`config.mk`:
```
export PLATFORM = asap7
export DESIGN_NAME = m65c02_lst_xfer
export DESIGN_NICKNAME = d
export VERILOG_FILES = /design/src/rtl/m65c02_lst_xfer.sv
export SDC_FILE = /design/constraint.sdc
export NUM_CORES = 1
export LEC_CHECK = 0
export BUFFER_PORTS_ARGS = -buffer_cell BUFx3_ASAP7_75t_R
export CORE_MARGIN = 1
export CORE_UTILIZATION = 39
export CORNER = TC
export CTS_CLUSTER_DIAMETER = 5
export DETAILED_ROUTE_END_ITERATION = 10
export GPL_ROUTABILITY_DRIVEN = 0
export PLACE_DENSITY = 0.71
export REMOVE_ABC_BUFFERS = 1
export SETUP_SLACK_MARGIN = 50.0
export SYNTH_ARGS = -nofsm -noshare
export SYNTH_HDL_FRONTEND = slang
export SYNTH_SLANG_ARGS = --single-unit
```
`constraint.sdc`:
```
# times in ps, capacitances in fF
create_clock -name i_clk -period 470 [get_ports i_clk]
set_input_delay 94 -clock i_clk [delete_from_list [all_inputs] [get_ports i_clk]]
set_output_delay 94 -clock i_clk [all_outputs]
set_load 5 [all_outputs]
```
`src/rtl/m65c02_lst_xfer.sv`:
```
// m65c02_lst_xfer: registered load/store/transfer operand selector for the
// M65C02A ALU path. Latches OAX/OAY/OSY prefixes, applies one to the next
// accepted LST operation, and holds the result on a valid/ack output stage.
`timescale 1ns/1ps

module m65c02_lst_xfer #(
    parameter int W      = 8,
    parameter bit OSY_EN = 1'b1
) (
    input  logic         i_clk,
    input  logic         i_rst_n,
    input  logic         i_pfx_vld,
    input  logic [1:0]   i_pfx,
    input  logic         i_en,
    input  logic [2:0]   i_osel,
    input  logic [W-1:0] i_a,
    input  logic [W-1:0] i_x,
    input  logic [W-1:0] i_y,
    input  logic [W-1:0] i_tmp,
    input  logic [W-1:0] i_s,
    input  logic [W-1:0] i_m,
    input  logic [7:0]   i_p,
    input  logic         i_ack,
    output logic [W:0]   o_out,
    output logic         o_val,
    output logic         o_busy,
    output logic [1:0]   o_pfx_act,
    output logic         o_pfx_err
);

    typedef enum logic [1:0] {
        IDLE = 2'd0,
        PFX  = 2'd1,
        HOLD = 2'd2
    } state_t;

    localparam logic [1:0] PFX_NONE = 2'd0;
    localparam logic [1:0] PFX_OAX  = 2'd1;
    localparam logic [1:0] PFX_OAY  = 2'd2;
    localparam logic [1:0] PFX_OSY  = 2'd3;

    localparam logic [2:0] SEL_X   = 3'd1;
    localparam logic [2:0] SEL_Y   = 3'd2;
    localparam logic [2:0] SEL_A   = 3'd3;
    localparam logic [2:0] SEL_TMP = 3'd4;
    localparam logic [2:0] SEL_S   = 3'd5;
    localparam logic [2:0] SEL_P   = 3'd6;
    localparam logic [2:0] SEL_M   = 3'd7;

    state_t       r_state;
    logic [W:0]   r_out;
    logic [1:0]   r_pfx_act;
    logic         r_pfx_err;

    logic         w_accept;
    logic [2:0]   w_sel;
    logic [W-1:0] w_operand;
    logic [1:0]   w_pfx_nxt;
    logic         w_pfx_load;
    logic         w_err_nxt;

    // Val is simply "in HOLD"; Busy blocks new ops until the consumer acks.
    assign o_val     = (r_state == HOLD);
    assign o_busy    = o_val & ~i_ack;
    assign w_accept  = i_en & ~o_busy;
    assign o_out     = r_out;
    assign o_pfx_act = r_pfx_act;
    assign o_pfx_err = r_pfx_err;

    // Rewrite the requested source according to the prefix latched before this edge.
    always_comb begin
        w_sel = i_osel;
        case (r_pfx_act)
            PFX_OAX: begin
                if (i_osel == SEL_X)      w_sel = SEL_A;
                else if (i_osel == SEL_A) w_sel = SEL_X;
            end
            PFX_OAY: begin
                if (i_osel == SEL_Y)      w_sel = SEL_A;
                else if (i_osel == SEL_A) w_sel = SEL_Y;
            end
            PFX_OSY: begin
                if (OSY_EN) begin
                    if (i_osel == SEL_Y)      w_sel = SEL_S;
                    else if (i_osel == SEL_S) w_sel = SEL_Y;
                end
            end
            default: w_sel = i_osel;
        endcase
    end

    // Operand multiplexer; P is zero-extended, unlisted selects give zero.
    always_comb begin
        w_operand = '0;
        case (w_sel)
            SEL_X:   w_operand = i_x;
            SEL_Y:   w_operand = i_y;
            SEL_A:   w_operand = i_a;
            SEL_TMP: w_operand = i_tmp;
            SEL_S:   w_operand = i_s;
            SEL_P:   w_operand = W'(i_p);
            SEL_M:   w_operand = i_m;
            default: w_operand = '0;
        endcase
    end

    // Next prefix: a new prefix wins over consumption; a differing replacement flags an error.
    always_comb begin
        w_pfx_nxt  = r_pfx_act;
        w_pfx_load = 1'b0;
        w_err_nxt  = 1'b0;
        if (i_pfx_vld) begin
            if (i_pfx == PFX_NONE) begin
                w_pfx_nxt = PFX_NONE;
            end else if ((i_pfx == PFX_OSY) && !OSY_EN) begin
                w_err_nxt = 1'b1;
            end else begin
                w_err_nxt  = (r_pfx_act != PFX_NONE) && (r_pfx_act != i_pfx);
                w_pfx_nxt  = i_pfx;
                w_pfx_load = 1'b1;
            end
        end
        if (w_accept && !w_pfx_load) begin
            w_pfx_nxt = PFX_NONE;
        end
    end

    // State machine with registered output word, prefix and error pulse.
    always_ff @(posedge i_clk or negedge i_rst_n) begin
        if (!i_rst_n) begin
            r_state   <= IDLE;
            r_out     <= '0;
            r_pfx_act <= PFX_NONE;
            r_pfx_err <= 1'b0;
        end else begin
            r_pfx_act <= w_pfx_nxt;
            r_pfx_err <= w_err_nxt;
            if (w_accept) begin
                r_out   <= {1'b0, w_operand};
                r_state <= HOLD;
            end else if ((r_state == HOLD) && !i_ack) begin
                r_state <= HOLD;
            end else if (w_pfx_nxt != PFX_NONE) begin
                r_state <= PFX;
            end else begin
                r_state <= IDLE;
            end
        end
    end

endmodule
```
==> results of run 1 <==
## power by group through the flow
stage               registers [mW]  logic [mW]  clock network [mW]
global route                0.0383      0.0617              0.0194
floorplan                   0.0382      0.0351                   0
finish                      0.0380      0.0592              0.0185
detailed placement          0.0387      0.0596                   0
global placement            0.0386      0.0591                   0
CTS                         0.0380      0.0597              0.0187
## per-layer routing
metal | wire length, µm | vias to the layer above
M5 | 54 | 0
M6 | 0 | 0
M3 | 212 | 110
M2 | 140 | 806
M1 | - | 655
M7 | 0 | -
M4 | 53 | 45
## layout by cell type (no fill, tap or decap)
| cell type | Yosys | layout |
|---|---|---|
| AND2x2 | 13 | 13 |
| NOR2x1 | 6 | 6 |
| XNOR2x1 | 1 | 1 |
| OA21x2 | 9 | 9 |
| OR3x1 | 1 | 1 |
| AND3x1 | 7 | 7 |
| AO22x2 | 2 | 2 |
| INVx3 | 1 | 1 |
| AND4x1 | 5 | 5 |
| BUFx3 | 1 | 78 |
| OA31x2 | 9 | 9 |
| OR2x2 | 1 | 1 |
| DFFASRHQNx1 | 13 | 13 |
| BUFx2 | 4 | 4 |
| OA211x2 | 3 | 3 |
| TIELOx1 | 1 | 1 |
| OR5x1 | 1 | 1 |
| AO21x1 | 1 | 1 |
| OR4x1 | 3 | 3 |
| AND4x2 | 1 | 1 |
| TIEHIx1 | 1 | 13 |
| AO31x2 | 1 | 1 |
| INVx1 | 16 | 16 |
| AO221x1 | 14 | 14 |
| INVx6 | 1 | 1 |
| AO22x1 | 6 | 6 |
| INVx4 | 1 | 1 |
| NAND2x1 | 8 | 8 |
| NAND2x2 | 1 | 1 |
## worst paths after layout
path	from	endpoint	cells past startpoint
setup / recovery	o_pfx_act[1]	o_pfx_act[1]	2
hold / removal	i_rst_n	o_pfx_act[0]	1
setup reg to reg	o_pfx_act[1]	o_out[4]	5
hold reg to reg	o_out[1]	o_out[1]	2
max in group asynchronous	i_rst_n	o_out[0]	1
min in group i_clk	i_pfx_vld	o_pfx_err	2
## worst reg2reg max path: stages (launching register included)
cell and delay (ps):
DFFASRHQNx1 107, NOR2x1 30, OR4x1 49, NAND2x2 24, AO221x1 35, OA31x2 27
## final cells by class
class | instances | area, µm²
tie cells | 14 | 0.612
repair buffers | 78 | 6.82
multi-input cells | 93 | 11.2
fillers | 244 | 17.5
clock buffers | 4 | 0.292
flip-flops and latches | 13 | 4.93
inverters | 19 | 0.977
well taps | 48 | 1.40
## cell families (layout without fill, tap and decap cells)
logic type / count (synthesis) / in the layout / share of synthesized area
buf+inv: 28 / 101 / 0.107
other cells: 2 / 14 / 0.00482
compound gates: 45 / 45 / 0.368
simple gates: 47 / 47 / 0.239
xor+xnor: 1 / 1 / 0.00964
flops: 13 / 13 / 0.271
## flip-flops by register name (all words and copies together), names as in the netlist
| register | cells |
|---|---|
| o_pfx_act | 2 |
| r_state | 2 |
| o_out | 8 |
| o_pfx_err | 1 |
==> out/results.tsv, run 1 <==
metric	value	unit
core_area	43.7	µm²
place_area	25.9	µm²
totalWireLength	460	µm
ctsResizeCount	0	
cts_setup_buffers	0	
drtAntennaViolNets	0	
power.share.combinational	0.512	
cts_tree	done	
fin_crit	290	ps
final_hold_viol_count	0	
setup_viol	0	
hold_buffers	0	
num_vias	1616	
m3_usage	0.143	
rows	24	
nNetsFinal	288	
drive_above_1_share	0.566	
clock_sinks	13	
start_util	0.415	
timing_worst_setup_path_type	flip-flop to primary output	
slowest_delay	106	ps
areaGrowthSynthToFinish	44.5	%
yosys-top-cells-count	INVx1, AO221x1, AND2x2, DFFASRHQNx1	
synthArstFlopShare	1.00	
syn_avg_cell_area	0.133	µm²
grt_overflow	0	
max_freq	3440	MHz
stdcell_count	269	
port_buffers	78	
cts_inserted_buffers	3	
p_seq_frac	0.328	
worst-path-max-fanout	9	
max_slew_margin	0.646	
synth_area	18.2	µm²
root_buffer	BUFx2	
ioPinCount	80	
tightestPinTransition	113	ps
cp-start-kind	flip-flop	
skew	2.21	ps
synth-main-ff-cell	DFFASRHQNx1	
required	376	ps
num_antenna_cells	0	
clockPowerShare	0.160	
cp_slowest_cell	DFFASRHQNx1	
critical_path.top_delay_family	flip-flops	
grtUsagem2	0.130	
switchingPower	0.0420	mW
synth_area_leader_cell	DFFASRHQNx1	
first_pass_iters	3	
cp_cell_sequence	INVx6 -> BUFx3	
synth.most_common_cell	INVx1	
dp_worst_setup_slack	170	ps
die_w	8.82	µm
yosys-top-cells-area	DFFASRHQNx1, AO221x1, OA31x2	
drc_errors	0	
worst_slack	180	ps
wl_per_cell	1.71	µm
die_y	8.82	µm
synth_top_area_frac	0.271	
peakVddDrop	0.000838	V
ys_seq_area_frac	0.271	
min-delay-path-class	input port to async pin	
grt_pass1_wl	735	µm
drtIter0Drc	55	
p_leak	19.8	nW
rsz0062_at_grt	false	
cts_max_level	1	
fin_util	0.600	
end_kind	primary output	
drv_slew	0	
ys_ff_latch	13	
cp_data_arrival_time	196	ps
vias_per_cell	6.01	
grt_pass1_vias	1703	
synth_cell_type_count	30	
yosysWarnings	1	
internal_power	0.0737	mW
switching_share	0.363	
grtUsageTotal	0.0734	
timing.hold.ws	45.6	ps
dpl.hpwl	405	µm
worstSkewPairLatency	40	ps
cts.path.max_buffers	2	
syn_inst	136	
numPlacedInstances	265	
power_density	4410	mW/mm²
m4_usage	0.0346	
power.total	0.116	mW
design_area	26.2	µm²
fin_tns_setup	0	ps
status	finished clean	
dieArea	77.8	µm²
finalCritPeriodShare	0.618	
grt_max_degree	19	
path_buf_inv	2	
path_clk_slew	22	ps
cap_viol_max_count	0	
r2r_setup_slack	183	ps
top_usage_layer	M3	
No activity file was read; power rests on OpenSTA's default activity.
==> run 2, diff against run 1 <==
--- a/config.mk
+++ b/config.mk
@@ -5,6 +5,7 @@
 export SDC_FILE = /design/constraint.sdc
 export NUM_CORES = 1
 export LEC_CHECK = 0
+export ABC_AREA = 1
 export BUFFER_PORTS_ARGS = -buffer_cell BUFx3_ASAP7_75t_R
 export CORE_MARGIN = 1
 export CORE_UTILIZATION = 39
@@ -12,7 +13,7 @@
 export CTS_CLUSTER_DIAMETER = 5
 export DETAILED_ROUTE_END_ITERATION = 10
 export GPL_ROUTABILITY_DRIVEN = 0
-export PLACE_DENSITY = 0.71
+export PLACE_DENSITY = 0.68
 export REMOVE_ABC_BUFFERS = 1
 export SETUP_SLACK_MARGIN = 50.0
 export SYNTH_ARGS = -nofsm -noshare
==> constraint.sdc (replaced) <==
# times in ps, capacitances in fF
create_clock -name i_clk -period 290 [get_ports i_clk]
set_input_delay 58 -clock i_clk [delete_from_list [all_inputs] [get_ports i_clk]]
set_output_delay 58 -clock i_clk [all_outputs]
set_load 5 [all_outputs]
==> out/results.tsv, run 2 <==
metric	value	unit
power.total	0.239	mW
synth-main-ff-cell	DFFASRHQNx1	
grt_max_degree	14	
design_area	35.8	µm²
cp_data_arrival_time	332	ps
start_util	0.401	
violations	setup timing	
ys_seq_area_frac	0.212	
yosys-top-cells-area	DFFASRHQNx1, NAND2x1, NOR2x1	
rows	28	
num_antenna_cells	0	
r2r_setup_slack	-19	ps
worstReg2RegStart	o_pfx_act[1]	
final_common_cell	BUFx3	
status	finished with violations	
yosysWarnings	1	
die_y	9.72	µm
ys_ff_latch	13	
drive_above_1_share	0.422	
grt_pass1_wl	950	µm
worst-path-max-fanout	8	
timing_worst_setup_path_type	flip-flop to flip-flop	
reg2reg_to	o_out[4]	
num_vias	2084	
numPlacedInstances	379	
fin_tns_setup	-135	ps
grt_pass1_vias	2135	
p_seq_frac	0.244	
syn_avg_cell_area	0.110	µm²
peakVddDrop	0.00151	V
drtAntennaViolNets	0	
nNetsFinal	401	
stdcell_count	390	
grt_overflow	0	
ioPinCount	80	
fin_util	0.617	
timing.hold.ws	9.89	ps
dieArea	94.4	µm²
dpl.hpwl	507	µm
internal_power	0.137	mW
drtIter0Drc	17	
hold_buffers	0	
die_w	9.72	µm
dp_worst_setup_slack	-25.4	ps
required	314	ps
yosys-top-cells-count	NAND2x1, NOR2x1, INVx1, AOI21x1, OAI21x1	
power.share.combinational	0.628	
largest_reg_flops	8	
power_density	6680	mW/mm²
finalCritPeriodShare	1.06	
final_hold_viol_count	0	
setup_viol	8	
cts_inserted_buffers	3	
worst_slack	-18.7	ps
max_freq	3240	MHz
drv_slew	0	
root_buffer	BUFx2	
min-delay-path-class	input port to async pin	
synth_area	23.2	µm²
grtUsageTotal	0.0775	
switching_share	0.427	
synth_cell_type_count	25	
cts_tree	done	
synth_area_leader_cell	DFFASRHQNx1	
cap_viol_max_count	0	
rsz0062_at_grt	true	
vias_per_cell	5.34	
synth_top_area_frac	0.212	
ff2ff_path_depth	12	
clock_sinks	13	
wl_per_cell	1.50	µm
max_slew_margin	0.836	
cts_max_level	1	
skew	2.60	ps
drc_errors	0	
core_area	58.0	µm²
end_kind	flip-flop	
areaGrowthSynthToFinish	54.0	%
worstSkewPairLatency	41	ps
synthArstFlopShare	1.00	
first_pass_iters	3	
port_buffers	78	
place_area	34.0	µm²
tightestPinTransition	52.5	ps
fin_crit	309	ps
syn_inst	212	
synth.most_common_cell	NAND2x1	
totalWireLength	584	µm
final_cell_mix	BUFx3, NAND2x1, NOR2x1	
path_clk_slew	23	ps
p_leak	29.3	nW
cts.path.max_buffers	2	
clockPowerShare	0.128	
switchingPower	0.102	mW
cp-start-kind	flip-flop	
[run 2: cell type report]
type | instances | area [µm²]
tie | 14 | 0.612
inverter | 39 | 1.85
timing repair buffer | 113 | 10.6
tap | 56 | 1.63
sequential | 13 | 4.93
fill | 351 | 22.2
clock buffer | 4 | 0.292
multi-input combinational | 151 | 15.9
[run 2: metal layers]
layer | vias up | GRT usage | wire (µm) | share of wire
M7 | - | 0 | 0 | 0
M6 | 0 | 0 | 0 | 0
M5 | 0 | 0.0510 | 54 | 0.092
M4 | 54 | 0.0240 | 48 | 0.082
M3 | 121 | 0.136 | 260 | 0.45
M2 | 1032 | 0.172 | 220 | 0.38
M1 | 877 | - | - | -
[run 2: power groups by stage]
stage | Combinational (mW) | Sequential [mW] | Clock, mW
2_1_floorplan | 0.0815 | 0.0604 | 0
3_3_place_gp | 0.141 | 0.0597 | 0
3_5_place_dp | 0.141 | 0.0598 | 0
4_1_cts | 0.149 | 0.0583 | 0.0315
5_1_grt | 0.157 | 0.0586 | 0.0330
6_report | 0.150 | 0.0583 | 0.0305
[run 2: what timing repair did]
action	in CTS	in global routing
endpoints found under the setup margin	10	11
setup buffers	5	2
pin swaps	20	7
gates resized for setup	18	2
hold endpoints to repair	0	0
[run 2: how the worst max path moves through the flow]
stage	start	endpoint	slack, ps	cells past startpoint
2_1_floorplan	o_pfx_act[1]	o_out[5]	-65	9
3_3_place_gp	o_pfx_act[1]	o_out[2]	-21	12
3_5_place_dp	o_pfx_act[1]	o_out[2]	-25	12
4_1_cts	o_pfx_act[1]	o_out[2]	-14	12
5_1_grt	o_pfx_act[1]	o_out[2]	-30	12
6_report	o_pfx_act[1]	o_out[4]	-19	12
[run 2: worst max-delay path, cell delays in order (launching register included)]
cell	delay (ps)
DFFASRHQNx1	77
BUFx3	30
BUFx6f	18
NOR2x2	9
NAND2x1	10
OAI21x1	11
BUFx3	21
OAI21x1	18
NOR2x2	33
AOI21x1	17
NAND2x1	17
NOR2x1	14
AOI21x1	13
[run 2: kinds of logic (layout without fill, tap and decap cells)]
| logic type | Yosys count | in the layout | share of synthesized area |
|---|---|---|---|
| simple gates | 110 | 110 | 0.461 |
| compound gates | 40 | 40 | 0.202 |
| xor+xnor | 1 | 1 | 0.00691 |
| flops | 13 | 13 | 0.212 |
| other cells | 2 | 14 | 0.00377 |
| buf+inv | 46 | 156 | 0.114 |
